[config.mk]
export PLATFORM = ihp-sg13g2
export DESIGN_NAME = pwm_compare_stage_flat
export DESIGN_NICKNAME = d
export VERILOG_FILES = /design/src/rtl/pwm_pkg.sv /design/src/rtl/pwm_compare_stage_if.sv /design/src/rtl/pwm_deadband.sv /design/src/rtl/pwm_compare_stage.sv /design/src/flat_wrapper.sv
export SDC_FILE = /design/constraint.sdc
export NUM_CORES = 1
export LEC_CHECK = 0
export BUFFER_PORTS_ARGS = -buffer_cell sg13g2_buf_2
export CORE_MARGIN = 24
export CORE_UTILIZATION = 50
export DETAILED_ROUTE_END_ITERATION = 16
export PLACE_DENSITY = 0.76
export SLEW_MARGIN = 15
export SYNTH_ARGS = -nofsm -noshare
export SYNTH_HDL_FRONTEND = slang
export SYNTH_SLANG_ARGS = --single-unit
export TNS_END_PERCENT = 5
[constraint.sdc]
create_clock -name clk -period 1.4 [get_ports clk]
set_input_delay 0.28 -clock clk [delete_from_list [all_inputs] [get_ports clk]]
set_output_delay 0.28 -clock clk [all_outputs]
set_load 0.02 [all_outputs]
[src/rtl/pwm_pkg.sv]
// Shared types, defaults and helpers for the PWM compare stage.
package pwm_pkg;

  typedef enum logic [1:0] {
    OFF = 2'd0,
    ARM = 2'd1,
    RUN = 2'd2
  } state_e;

  localparam int unsigned PWM_WIDTH_DEF = 8;
  localparam int unsigned PERIOD_CNT_W  = 8;

  // True when count holds the all-ones value for a counter of the given width.
  function automatic logic is_wrap(input logic [31:0] count, input int unsigned width);
    return count == ((32'd1 << width) - 32'd1);
  endfunction

endpackage

[src/rtl/pwm_compare_stage_if.sv]
// Duty-update valid/ready channel into the PWM compare stage.
interface pwm_compare_stage_if
  import pwm_pkg::*;
#(
  parameter int unsigned WIDTH = PWM_WIDTH_DEF
);
  logic             load_valid;
  logic             load_ready;
  logic [WIDTH-1:0] load_duty;

  modport master (output load_valid, output load_duty, input  load_ready);
  modport slave  (input  load_valid, input  load_duty, output load_ready);
endinterface

[src/rtl/pwm_deadband.sv]
// Dead-band generator producing non-overlapping pwm/pwm_n from the raw compare.
// Present only when PWM_COMPLEMENT_EN is defined.
`ifdef PWM_COMPLEMENT_EN
module pwm_deadband #(
  parameter int unsigned DEADTIME = 2
) (
  input  logic clk,
  input  logic rst_n,
  input  logic active,
  input  logic raw,
  output logic pwm,
  output logic pwm_n
);
  localparam int unsigned RUN_W = 5;
  localparam logic [RUN_W-1:0] HOLD = RUN_W'(DEADTIME + 1);

  logic             raw_q;
  logic [RUN_W-1:0] run_q;
  logic [RUN_W-1:0] run_c;

  // Cycles raw has held its present value, including this one; saturates at HOLD.
  always_comb begin
    run_c = run_q;
    if (raw != raw_q) begin
      run_c = RUN_W'(1);
    end else if (run_q < HOLD) begin
      run_c = run_q + RUN_W'(1);
    end
  end

  always_ff @(posedge clk) begin
    if (!rst_n) begin
      raw_q <= 1'b0;
      run_q <= '0;
      pwm   <= 1'b0;
      pwm_n <= 1'b0;
    end else begin
      raw_q <= raw;
      run_q <= run_c;
      pwm   <= active &&  raw && (run_c >= HOLD);
      pwm_n <= active && !raw && (run_c >= HOLD);
    end
  end

endmodule
`endif

[src/rtl/pwm_compare_stage.sv]
// PWM compare stage: double-buffered duty, run FSM, compare, period tick and count.
// Build option PWM_COMPLEMENT_EN adds pwm_n with a DEADTIME dead band.
module pwm_compare_stage
  import pwm_pkg::*;
#(
  parameter int unsigned WIDTH    = PWM_WIDTH_DEF,
  parameter int unsigned DEADTIME = 2
) (
  input  logic                    clk,
  input  logic                    rst_n,
  input  logic                    enable,
  input  logic [WIDTH-1:0]        count_in,
  pwm_compare_stage_if.slave      load_if,
  output logic                    pwm,
`ifdef PWM_COMPLEMENT_EN
  output logic                    pwm_n,
`endif
  output logic                    period_tick,
  output logic [PERIOD_CNT_W-1:0] period_cnt,
  output logic                    busy
);

  if (DEADTIME < 1 || DEADTIME > 15) begin : g_bad_deadtime
    $error("pwm_compare_stage: DEADTIME must be in 1..15");
  end

  state_e                  state_q, state_d;
  logic                    pending_q, pending_d;
  logic [WIDTH-1:0]        duty_pending_q, duty_pending_d;
  logic [WIDTH-1:0]        duty_active_q, duty_active_d;
  logic                    tick_d;
  logic [PERIOD_CNT_W-1:0] cnt_d;
  logic                    wrap_c, accept_c, run_en_c, raw_c;

  assign wrap_c   = is_wrap(32'(count_in), WIDTH);
  assign accept_c = load_if.load_valid && !pending_q;
  // Dropping enable silences the outputs at the very next edge, ahead of the state change.
  assign run_en_c = (state_q == RUN) && enable;
  assign raw_c    = run_en_c && (count_in < duty_active_q);

  assign load_if.load_ready = !pending_q;
  assign busy               = (state_q != OFF);

  // Run FSM next state.
  always_comb begin
    state_d = state_q;
    unique case (state_q)
      OFF:     if (enable) state_d = ARM;
      ARM:     if (!enable) state_d = OFF;
               else if (wrap_c) state_d = RUN;
      RUN:     if (!enable) state_d = OFF;
      default: state_d = OFF;
    endcase
  end

  // Duty shadow: accept into pending, promote to active at wrap.
  always_comb begin
    pending_d      = pending_q;
    duty_pending_d = duty_pending_q;
    duty_active_d  = duty_active_q;
    if (accept_c) begin
      duty_pending_d = load_if.load_duty;
      pending_d      = 1'b1;
    end else if (wrap_c && pending_q) begin
      duty_active_d  = duty_pending_q;
      pending_d      = 1'b0;
    end
  end

  // Period tick and count; the count holds zero whenever the FSM is headed to OFF.
  always_comb begin
    tick_d = run_en_c && wrap_c;
    cnt_d  = period_cnt + PERIOD_CNT_W'(tick_d);
    if (state_d == OFF) begin
      cnt_d = '0;
    end
  end

  always_ff @(posedge clk) begin
    if (!rst_n) begin
      state_q        <= OFF;
      pending_q      <= 1'b0;
      duty_pending_q <= '0;
      duty_active_q  <= '0;
      period_tick    <= 1'b0;
      period_cnt     <= '0;
    end else begin
      state_q        <= state_d;
      pending_q      <= pending_d;
      duty_pending_q <= duty_pending_d;
      duty_active_q  <= duty_active_d;
      period_tick    <= tick_d;
      period_cnt     <= cnt_d;
    end
  end

`ifdef PWM_COMPLEMENT_EN
  pwm_deadband #(
    .DEADTIME (DEADTIME)
  ) u_deadband (
    .clk    (clk),
    .rst_n  (rst_n),
    .active (run_en_c),
    .raw    (raw_c),
    .pwm    (pwm),
    .pwm_n  (pwm_n)
  );
`else
  always_ff @(posedge clk) begin
    if (!rst_n) begin
      pwm <= 1'b0;
    end else begin
      pwm <= raw_c;
    end
  end
`endif

endmodule

[src/flat_wrapper.sv]
// flat-port wrapper written by rule: the top's interface ports become plain ports
module pwm_compare_stage_flat import pwm_pkg::*;
#(
  parameter int unsigned WIDTH    = PWM_WIDTH_DEF,
  parameter int unsigned DEADTIME = 2
)
  (clk, rst_n, enable, count_in, pwm, period_tick, period_cnt, busy, load_if_load_valid, load_if_load_duty, load_if_load_ready);
  pwm_compare_stage_if #(.WIDTH(WIDTH)) load_if_i ();
  input  logic clk;
  input  logic rst_n;
  input  logic enable;
  input  logic [WIDTH-1:0] count_in;
  output logic pwm;
  output logic period_tick;
  output logic [PERIOD_CNT_W-1:0] period_cnt;
  output logic busy;
  input wire logic [$bits(load_if_i.load_valid)-1:0] load_if_load_valid;
  input wire logic [$bits(load_if_i.load_duty)-1:0] load_if_load_duty;
  output wire logic [$bits(load_if_i.load_ready)-1:0] load_if_load_ready;
  assign load_if_i.load_valid = load_if_load_valid;
  assign load_if_i.load_duty = load_if_load_duty;
  assign load_if_load_ready = load_if_i.load_ready;
  pwm_compare_stage #(.WIDTH(WIDTH), .DEADTIME(DEADTIME)) u_core (.clk(clk), .rst_n(rst_n), .enable(enable), .count_in(count_in), .load_if(load_if_i), .pwm(pwm), .period_tick(period_tick), .period_cnt(period_cnt), .busy(busy));
endmodule
### Word-level counts from Yosys, hierarchy flattened

Index checks and enable logic that the tools add are counted.
W data, S select, Z words.

| storage, ports and cells | value |
|---|---|
| register bits after elaboration | 29 |
| bits of input ports | 20 |
| output and inout bits | 12 |

| operators by class | value |
|---|---|
| add/sub/neg operators | 1 |
| magnitude comparators | 1 |
| equality and inequality tests | 3 |
| muxes and demuxes | 7 |
| bitwise gates (word level) | 2 |
| reduce and logical (&&, ||, !) cells | 12 |

Operators with widths:

| cell | count |
|---|---|
| $add A8 B1 Y8 | 1 |
| $eq A8 B8 Y1 const B | 1 |
| $lt A8 B8 Y1 | 1 |
| $mux W2 | 4 |
| $pmux W2 S3 | 1 |
| $logic_and A1 B1 Y1 | 5 |
| $logic_not A2 Y1 | 2 |
| $reduce_bool A2 Y1 | 2 |
| $eq A2 B1 Y1 const B | 1 |
| $eq A2 B2 Y1 const B | 1 |
| $mux W1 | 2 |
| $not A1 Y1 | 2 |
| $reduce_and A2 Y1 | 1 |
| $reduce_or A2 Y1 | 1 |
| $logic_not A1 Y1 | 1 |

### Logic depth before layout (Yosys ltp)

Gate-level depths: netlist (run 1).

| depth | value |
|---|---|
| depth after elaboration | 6 |
| mapped depth | 6 |

### Worst setup path after synthesis (run 1)

OpenSTA, ideal clock, no wires.

| path | value |
|---|---|
| path type | in2reg |
| start point | input port count_in[3] |
| end point | register u_core.period_cnt[7] |
| library setup time | 0.122 ns |
| arrival | 1.111 ns |
| setup slack | 0.167 ns |
| stages on the path | 6 |
| path buffers | 0 |
| path through | nand4_1 -> nor3_2 -> and3_1 -> nand3_1 -> xor2_1 -> nor2_1 |

| between the ends | value |
|---|---|
| cells in the longest elaborated chain, start to end | 6 |
| elaborated cells on any way between the ends | 8 |
| classes of those cells | 1 x add/sub; 1 x eq/ne; 3 x mux; 3 x reduce/logical |

RTL lines:

| item | RTL line | RTL |
|---|---|---|
| start: declaration | flat_wrapper.sv:12 | `input logic [WIDTH-1:0] count_in;` |
| $eq A8 B8 Y1 (*) | pwm_pkg.sv:15 | `return count == ((32'd1 << width) - 32'd1);` |
| $mux W2 | pwm_compare_stage.sv:50 | `else if (wrap_c) state_d = RUN;` |
| $mux W2 | pwm_compare_stage.sv:49 | `ARM: if (!enable) state_d = OFF;` |
| $pmux W2 S3 | pwm_compare_stage.sv:47 | `unique case (state_q)` |
| $logic_not A2 Y1 | pwm_compare_stage.sv:74 | `if (state_d == OFF) begin` |
| $reduce_or A2 Y1 (no source line) | n/a |  |
| end signal: assignment | pwm_compare_stage.sv:93 | `period_cnt <= cnt_d;` |
| end: declaration | pwm_compare_stage.sv:19 | `output logic [PERIOD_CNT_W-1:0] period_cnt,` |

Mark *: on every way between the ends. The rest lies on a longest branch, timed or not.
A chain may end at the register's enable or synchronous reset.

### Final worst setup path (run 1)

| path | value |
|---|---|
| start point | register u_core.state_q[1] |
| end point | register u_core.period_cnt[3] |

| between the ends | value |
|---|---|
| cells in the longest elaborated chain, start to end | 5 |
| elaborated cells on any way between the ends | 13 |
| classes of those cells | 1 x add/sub; 2 x eq/ne; 5 x mux; 5 x reduce/logical |

RTL lines:

| item | RTL line | RTL |
|---|---|---|
| start: declaration | pwm_compare_stage.sv:27 | `state_e state_q, state_d;` |
| start signal: assignment | pwm_compare_stage.sv:88 | `state_q <= state_d;` |
| branches (longest 5 deep; another with $add A8 B1 Y8) | n/a |  |

Several ways; the timed one is not identified.

==> out/metrics.yaml, run 1 <==
sta:
  rsz0062_at_grt: "no"
  fin_skew_ps: 4.55
  slew_violations: 0
  period_minus_slack_ps: 1110
  hold_viol: 0
  drv_fanout: 0
  tns_ps: 0
  maxSlewHeadroom: 0.904
  period_share: 0.794
  finalWorstSetupSlack_ps: 288
  fmax_mhz: 899
  finalSetupViolCount: 0
  worst_slew_pin_slew_ps: 241
  fin_worst_hold_slack_ps: 242
grt:
  antenna_found_initial: 0
  grt_util_all_layers: 0.0472
  first_global_vias: 1060
  grt_pass1_wl_um: 6960
  overflow: 0
  grt_start_max_net_pins: 9
worst_setup_path:
  reg2reg_slack_ps: 290
  slowest_delay_ps: 230
  cp_data_required_time_ps: 1500
  critPathBufInv: 1
  r2r.worst_path.cells: 6
  regToRegStartpoint: "u_core.state_q[1]"
  crit_path_end_kind: "register"
  critPathMaxFanout: 7
  r2r-end: "u_core.period_cnt[3]"
  worstPathCellList: "nand3b_1 -> nor3_2 -> buf_1 -> nand4_1 -> xor2_1 -> nor2_1"
  cp_data_arrival_time_ps: 1210
  critical-path-top-delay-family: "simple AND/OR/NAND/NOR gates"
  worst_path_max_delay_cell: "dfrbpq_1"
  cp-start-kind: "register"
  critPathKind: "register to register"
cells_and_area:
  num_antenna_cells: 0
  syn_to_final_growth_pct: 25.5
  nNetsFinal: 229
  mostFrequentLayoutCell: "buf_2"
  drive_gt1_frac: 0.200
  mostFrequentLayoutCells: "buf_2, dfrbpq_1, tiehi"
logic_synthesis:
  yosysUniqueCellTypes: 26
  syn_avg_cell_area_um2: 18.8
  yosysWarnings: 1
  seq_area_frac_synth: 0.556
  ys_ff_latch: 29
  synth_cells: 136
  synth_area_um2: 2560
min_path:
  min_path_type: "input port to register"
  hold_start: "enable"
  hold-path-cell-count: 3
  hold_end: "u_core.pwm"
status:
  outcome: "finished clean"
clock_network:
  clockRootBuffer: "buf_4"
  cts_resized: 0
  cts_buffers: 9
  clk_pin_slew_ps: 40
  clock_latency_ps: 220
  cts_buffer_depth: 2
  cts_tree: "built"
  clock-sinks: 29
  postCtsHoldBufs: 0
  cts_htree_levels: 3
  cts_setup_buffers: 0
routing:
  drcViolationCount: 0
  dr.pass1.iters: 4
  routed_wl_um: 4530
  via_count: 1045
  antenna_left: 0
  viasPerCell: 4.98
  drt-initial-drc-count: 121
  wire_per_inst_um: 21.6
floorplan:
  rows: 18
  fp.coreArea_um2: 4830
  fp.dieH_um: 120
  n_tap_cell: 0
  ios: 32
  chipWidth_um: 120
  initial_core_util: 0.529
  die_area_um2: 14300
run:
  maxCapViolCount: 0
power_and_ir_drop:
  vdd_ir_drop_max_v: 0.00328
  leakage_nw: 113
  power.density_nw_per_um2: 522
  power_mw: 1.68
placement:
  port_buffers: 31
  post-place-ws_ps: 82.4
  hpwl_um: 3610
  gp_congestion: 0.498
-- worst register-to-register path, stage delays in order (launching register included) --
cell	delay, ps
dfrbpq_1	230
nand3b_1	140
nor3_2	110
buf_1	170
nand4_1	160
xor2_1	130
nor2_1	60
-- power by group --
group | switching, mW | total, mW | internal, mW
clock network | 0.205 | 0.446 | 0.241
registers | 0.00570 | 1.14 | 1.14
logic | 0.0418 | 0.0855 | 0.0437
-- flip-flops by register name, indices dropped and copies added, names as in the netlist --
register,flops
u_core.duty_active_q,8
u_core.duty_pending_q,8
u_core.period_cnt,8
u_core.state_q,2
u_core.pending_q,1
u_core.period_tick,1
u_core.pwm,1
-- worst max path at each step --
stage / slack, ps / cells past startpoint / start / endpoint
finish: 290 / 6 / u_core.state_q[1] / u_core.period_cnt[3]
global route: 210 / 6 / u_core.state_q[1] / u_core.period_cnt[2]
CTS: 290 / 6 / u_core.state_q[1] / u_core.period_cnt[3]
detailed placement: 80 / 7 / count_in[5] / u_core.period_cnt[3]
global placement: 100 / 7 / count_in[7] / u_core.period_cnt[3]
floorplan: 170 / 6 / count_in[3] / u_core.period_cnt[7]
-- kinds of logic (layout without fill, tap and decap cells) --
family                    after synthesis  after routing  synth area share
muxes                                  15             15             0.106
and+or+nand+nor                        60             60             0.216
AOI/OAI and AO/OA                      13             13            0.0525
buffers and inverters                  11             57            0.0270
xor gates and xnor gates                7              7            0.0397
DFF                                    29             29             0.556
other                                   1             29           0.00284
-- per-stage QoR --
step,utilization,cells,cell area (um2)
6_report,0.664,210,3210
5_1_grt,0.664,210,3210
4_1_cts,0.664,210,3210
3_5_place_dp,0.634,198,3060
3_3_place_gp,0.634,198,3060
2_1_floorplan,-,164,2760
-- routing by layer --
| layer | GRT usage | part of all wire | wire length, um | vias up |
|---|---|---|---|---|
| Metal5 | 0 | 0 | 0 | - |
| Metal4 | 0 | 0.0064 | 29 | 0 |
| Metal2 | 0.137 | 0.61 | 2770 | 437 |
| Metal1 | - | - | - | 598 |
| Metal3 | 0.0613 | 0.38 | 1730 | 10 |
-- cell usage after synthesis --
library cell	n	area, um2
and2_1	18	163
a21oi_1	4	36.3
xor2_1	5	72.6
nand2_1	4	29.0
nand3b_1	1	12.7
nand2b_1	4	36.3
inv_1	6	32.7
buf_1	5	36.3
nor2_1	11	79.8
and4_1	1	14.5
a221oi_1	1	14.5
nand3_1	3	27.2
xnor2_1	2	29.0
dfrbpq_1	29	1420
and3_1	1	12.7
mux2_1	15	272
or2_1	1	9.07
nor3_2	1	16.3
or3_2	1	14.5
nor4_1	1	10.9
a21o_1	3	38.1
nor2b_1	6	54.4
tiehi	1	7.26
o21ai_1	5	45.4
nor3_1	3	27.2
nand4_1	4	43.5
-- layout make-up --
cell class | count | area [um2]
multi-input combinational | 95 | 1060
timing repair buffer | 39 | 339
clock inverter | 3 | 16.3
tie | 29 | 210
inverter | 6 | 32.7
clock buffer | 9 | 131
fill | 248 | 1620
sequential | 29 | 1420
Note: power is estimated with default switching activity, not from simulation.
==> run 2, diff against run 1 <==
CORE_UTILIZATION = 49   (was 50)
PLACE_DENSITY = 0.78   (was 0.76)
clock period = 0.95 ns   (was 1.4 ns; I/O delays follow)
==> out/metrics.yaml, run 2 (synthesized netlist as in run 1, its figures left out) <==
clock_network:
  cts_htree_levels: 3  # unchanged
  clockRootBuffer: "buf_4"  # unchanged
  postCtsHoldBufs: 0  # unchanged
  clk_pin_slew_ps: 40  # about the same
  cts_buffer_depth: 2  # unchanged
  clock-sinks: 29  # unchanged
  cts_tree: "built"  # unchanged
  cts_buffers: 9  # unchanged
  clock_latency_ps: 210  # was 220 ps
run:
  maxCapViolCount: 0  # unchanged
sta:
  period_share: 1.05  # was 0.794
  fmax_mhz: 1000  # was 899 MHz
  period_minus_slack_ps: 996  # was 1110 ps
  rsz0062_at_grt: "yes"  # was no
  finalSetupViolCount: 3  # was 0
  drv_fanout: 0  # unchanged
  maxSlewHeadroom: 0.938  # was 0.904
  tns_ps: -63.0  # was 0 ps
  hold_viol: 0  # unchanged
  fin_skew_ps: 2.41  # was 4.55 ps
  slew_violations: 0  # unchanged
  fin_worst_hold_slack_ps: 194  # was 242 ps
  worst_slew_pin_slew_ps: 155  # was 241 ps
  finalWorstSetupSlack_ps: -46.2  # was 288 ps
status:
  violations: "setup timing"
  outcome: "finished with violations"  # was finished clean
grt:
  grt_pass1_wl_um: 7730  # was 6960 um
  grt_start_max_net_pins: 9  # unchanged
  overflow: 0  # unchanged
  antenna_found_initial: 0  # unchanged
  first_global_vias: 1183  # was 1060
  grt_util_all_layers: 0.0514  # was 0.0472
power_and_ir_drop:
  power.density_nw_per_um2: 725  # was 522 nW/um2
  power_mw: 2.48  # was 1.68 mW
  vdd_ir_drop_max_v: 0.00466  # was 0.00328 V
  leakage_nw: 109  # was 113 nW
worst_setup_path:
  critPathKind: "register to register"  # unchanged
  critPathMaxFanout: 3  # was 7
  crit_path_end_kind: "register"  # unchanged
  cp-start-kind: "register"  # unchanged
  worst_path_max_delay_cell: "dfrbpq_1"  # unchanged
  slowest_delay_ps: 180  # was 230 ps
  cp_data_required_time_ps: 1040  # was 1500 ps
  cp_data_arrival_time_ps: 1090  # was 1210 ps
  worstPathCellList: "nand3b_1 -> nor3_2 -> and3_2 -> nand3_1 -> xor2_1 -> nor2_1"  # was nand3b_1 -> nor3_2 -> buf_1 -> nand4_1 -> xor2_1 -> nor2_1
  critPathBufInv: 0  # was 1
  critical-path-top-delay-family: "simple AND/OR/NAND/NOR gates"  # unchanged
floorplan:
  ios: 32  # unchanged
  fp.coreArea_um2: 4900  # was 4830 um2
  rows: 18  # unchanged
  fp.dieH_um: 120  # about the same
  initial_core_util: 0.522  # was 0.529
  die_area_um2: 14500  # was 14300 um2
  chipWidth_um: 120  # about the same
  n_tap_cell: 0  # unchanged
routing:
  wl_metal2_um: 3040  # was 2770 um
  wire_per_inst_um: 21.5  # was 21.6 um
  drcViolationCount: 0  # unchanged
  routed_wl_um: 4990  # was 4530 um
  dr.pass1.iters: 4  # unchanged
  via_count: 1188  # was 1045
  viasPerCell: 5.12  # was 4.98
  dr_wl_metal3_um: 1850  # was 1730 um
  wl_metal4_um: 106  # was 29 um
  drt-initial-drc-count: 67  # was 121
  antenna_left: 0  # unchanged
placement:
  hpwl_um: 4150  # was 3610 um
  placed_area_um2: 3240  # was 3060 um2
  port_buffers: 31  # unchanged
  gp_congestion: 0.523  # was 0.498
cells_and_area:
  syn_to_final_growth_pct: 33.6  # was 25.5%
  reg_top3: "u_core.duty_active_q x8, u_core.duty_pending_q x8, u_core.period_cnt x8"  # unchanged
  num_antenna_cells: 0  # unchanged
  num-fill-cells: 251  # was 248
  drive_gt1_frac: 0.233  # was 0.200
  mostFrequentLayoutCells: "buf_2, tiehi, dfrbpq_1"  # was buf_2, dfrbpq_1, tiehi
  fin_area_um2: 3410  # was 3210 um2
  nNetsFinal: 251  # was 229
  finish.utilization: 0.697  # was 0.664
  mostFrequentLayoutCell: "buf_2"  # unchanged
min_path:
  min_path_type: "input port to register"  # unchanged
## run 2: cell types whose count changed in the layout (fill, tap and decap cells not counted), sizes merged
cell	previous run	this run
buf	48	70
## run 2: layout make-up
| type | count | area [um2] | area share |
|---|---|---|---|
| Clock buffer | 9 | 131 | 0.0383 |
| Clock inverter | 3 | 16.3 | 0.00478 |
| Inverter | 6 | 32.7 | 0.00956 |
| Multi-Input combinational cell | 95 | 1070 | 0.312 |
| Sequential cell | 29 | 1420 | 0.417 |
| Tie cell | 29 | 210 | 0.0616 |
| Timing Repair Buffer | 61 | 535 | 0.157 |
## run 2: worst paths after layout
| kind | startpoint | endpoint | slack, ps | depth (start not counted) |
|---|---|---|---|---|
| worst max-delay path | u_core.state_q[0] | u_core.period_cnt[7] | -50 | 6 |
| worst min-delay path | rst_n | u_core.pwm | 190 | 3 |
| worst min register to register | u_core.duty_active_q[7] | u_core.pwm | 330 | 2 |
| worst max register to register | u_core.state_q[0] | u_core.period_cnt[7] | -50 | 6 |
## run 2: where the power goes
group | total, mW | switching, mW | internal (mW)
clock network | 0.643 | 0.289 | 0.355
logic | 0.145 | 0.0687 | 0.0768
registers | 1.69 | 0.00902 | 1.68
total | 2.48 | 0.366 | 2.11
## run 2: tightest hold or removal path, stage by stage
cell     delay [ps]
buf_2            90
nand4_1          60
nor4_1           40
## run 2: through the flow
stage | setup WS, ps | instances
2_1_floorplan | -186 | 164
3_3_place_gp | -221 | 219
3_5_place_dp | -232 | 219
4_1_cts | -72.5 | 231
5_1_grt | -148 | 232
6_report | -46.2 | 232
## run 2: repair_timing
item / CTS / global route
resized for setup: 1 / 8
pin swaps: 4 / 7
endpoints found under the setup margin: 14 / 16
setup buffers: 0 / 1
## run 2: routing by layer
metal | GRT usage | vias to the layer above | share of wire
Metal5 | 0 | - | 0
Metal4 | 0 | 0 | 0.021
Metal3 | 0.0689 | 27 | 0.37
Metal2 | 0.146 | 516 | 0.61
Metal1 | - | 645 | -
==> run 3, diff against run 2 <==
SETUP_SLACK_MARGIN = 0.1   (was unset)
SKIP_LAST_GASP = 1   (was unset)
==> out/metrics.yaml, run 3 (synthesized netlist as in run 1, its figures left out) <==
routing:
  routed_wl_um: 4980  # was 4990 um
  dr_wl_metal3_um: 1840  # was 1850 um
  antenna_left: 0  # unchanged
  wire_per_inst_um: 21.5  # about the same
  via_count: 1179  # was 1188
  wl_metal2_um: 2990  # was 3040 um
  drt-initial-drc-count: 80  # was 67
  highest_layer: "Metal4"  # unchanged
  viasPerCell: 5.08  # was 5.12
  dr.pass1.iters: 4  # unchanged
  drcViolationCount: 0  # unchanged
  wl_metal4_um: 145  # was 106 um
clock_network:
  clockRootBuffer: "buf_4"  # unchanged
  cts_buffers: 9  # unchanged
  postCtsHoldBufs: 0  # unchanged
  clk_pin_slew_ps: 40  # about the same
  cts_buffer_depth: 2  # unchanged
  cts_htree_levels: 3  # unchanged
  cts_tree: "built"  # unchanged
  clock_latency_ps: 210  # about the same
  clock-sinks: 29  # unchanged
floorplan:
  ios: 32  # unchanged
  rows: 18  # unchanged
  fp.dieH_um: 120  # unchanged
  chipWidth_um: 120  # unchanged
  fp.coreArea_um2: 4900  # unchanged
  initial_core_util: 0.522  # unchanged
  n_tap_cell: 0  # unchanged
  die_area_um2: 14500  # unchanged
sta:
  finalSetupViolCount: 11  # was 3
  finalWorstSetupSlack_ps: -46.7  # was -46.2 ps
  fmax_mhz: 1000  # about the same
  maxSlewHeadroom: 0.939  # was 0.938
  slew_violations: 0  # unchanged
  drv_fanout: 0  # unchanged
  fin_skew_ps: 1.29  # was 2.41 ps
  rsz0062_at_grt: "yes"  # unchanged
  period_minus_slack_ps: 997  # was 996 ps
  period_share: 1.05  # about the same
  worst_slew_pin_slew_ps: 154  # was 155 ps
  hold_viol: 0  # unchanged
power_and_ir_drop:
  comb_power_share: 0.058  # was 0.059
  vdd_ir_drop_max_v: 0.00801  # was 0.00466 V
  sw_frac_of_total: 0.147  # was 0.148
  p_int_mw: 2.11  # about the same
  power.density_nw_per_um2: 729  # was 725 nW/um2
  p_sw_mw: 0.364  # was 0.366 mW
  leakage_nw: 110  # was 109 nW
  p_seq_frac: 0.682  # was 0.681
  pwr-share-clk: 0.260  # about the same
worst_setup_path:
  cp_data_arrival_time_ps: 1090  # about the same
  cp_data_required_time_ps: 1040  # about the same
  crit_path_end_kind: "register"  # unchanged
  critPathKind: "register to register"  # unchanged
  reg2reg_slack_ps: -50  # about the same
  cp-start-kind: "register"  # unchanged
  critPathMaxFanout: 3  # unchanged
  r2r.worst_path.cells: 6  # unchanged
  regToRegStartpoint: "u_core.state_q[0]"  # unchanged
  r2r-end: "u_core.period_cnt[7]"  # unchanged
cells_and_area:
  reg_top3: "u_core.duty_active_q x8, u_core.duty_pending_q x8, u_core.period_cnt x8"  # unchanged
  syn_to_final_growth_pct: 32.7  # was 33.6%
  mostFrequentLayoutCells: "buf_2, dfrbpq_1, tiehi"  # was buf_2, tiehi, dfrbpq_1
  mostFrequentLayoutCell: "buf_2"  # unchanged
  nNetsFinal: 251  # unchanged
  drive_gt1_frac: 0.207  # was 0.233
  num_antenna_cells: 0  # unchanged
  fin_area_um2: 3390  # was 3410 um2
  final_cells: 232  # unchanged
min_path:
  hold_start: "rst_n"  # unchanged
  hold-path-cell-count: 3  # unchanged
  min_path_type: "input port to register"  # unchanged
  hold_end: "u_core.pwm"  # unchanged
placement:
  dp.cells: 219  # unchanged
  placed_area_um2: 3240  # unchanged
  gp_congestion: 0.523  # unchanged
  hpwl_um: 4150  # unchanged
  port_buffers: 31  # unchanged
grt:
  overflow: 0  # unchanged
  grt_start_max_net_pins: 9  # unchanged
  grt_util_all_layers: 0.0513  # was 0.0514
  antenna_found_initial: 0  # unchanged
  grt_pass1_wl_um: 7730  # about the same
  first_global_vias: 1184  # was 1183
status:
  violations: "setup timing"  # unchanged
  outcome: "finished with violations"  # unchanged
run:
  maxCapViolCount: 0  # unchanged
run 3: worst max path at each step:
stage / start / end / slack (ps) / cells after the start
after detailed placement: count_in[7] / u_core.duty_active_q[5] / -230 / 7
after global routing: u_core.state_q[0] / u_core.period_cnt[7] / -150 / 6
after CTS: u_core.state_q[0] / u_core.period_cnt[7] / -70 / 6
after global placement: count_in[7] / u_core.duty_active_q[0] / -220 / 7
final: u_core.state_q[0] / u_core.period_cnt[7] / -50 / 6
after floorplan: count_in[7] / u_core.period_cnt[7] / -190 / 6
run 3: per-stage QoR:
step | hold slack (ps) | setup WS [ps] | util | setup TNS, ps | total power, mW
CTS | 189 | -72.5 | 0.691 | -458 | 2.49
global placement | 305 | -221 | 0.661 | -2590 | 1.84
finish | 192 | -46.7 | 0.693 | -242 | 2.47
floorplan | 287 | -186 | - | -1330 | 1.78
global route | 196 | -148 | 0.693 | -1300 | 2.57
detailed placement | 315 | -232 | 0.661 | -3000 | 1.85
run 3: final cells by class:
type | instances | area, um2
flip-flops and latches | 29 | 1420
inverters | 6 | 32.7
fillers | 255 | 1510
tie cells | 29 | 210
clock inverters | 3 | 16.3
repair buffers | 61 | 523
multi-input cells | 95 | 1060
clock buffers | 9 | 131
run 3: repair_timing:
action / 4_1_cts / 5_1_grt
pin swaps: 3 / 1
endpoints found under the setup margin: 20 / 24
setup buffers: 0 / 1
resized for setup: 0 / 2
cloned: 0 / 0
run 3: power groups by stage:
stage	Combinational, mW	Sequential [mW]	Clock, mW
6_report	0.144	1.69	0.643
4_1_cts	0.142	1.69	0.657
3_5_place_dp	0.142	1.71	0
3_3_place_gp	0.135	1.70	0
5_1_grt	0.161	1.69	0.720
2_1_floorplan	0.0767	1.70	0
run 3: critical path, cell delays in order (launching register included):
cell and delay [ps]:
dfrbpq_1 180, nand3b_1 150, nor3_2 100, and3_2 170
nand3_1 90, xor2_1 120, nor2_1 70
run 3: metal layers:
layer | up-vias | GRT usage
Metal2 | 511 | 0.146
Metal5 | - | 0
Metal1 | 644 | -
Metal4 | 0 | 0
Metal3 | 24 | 0.0686
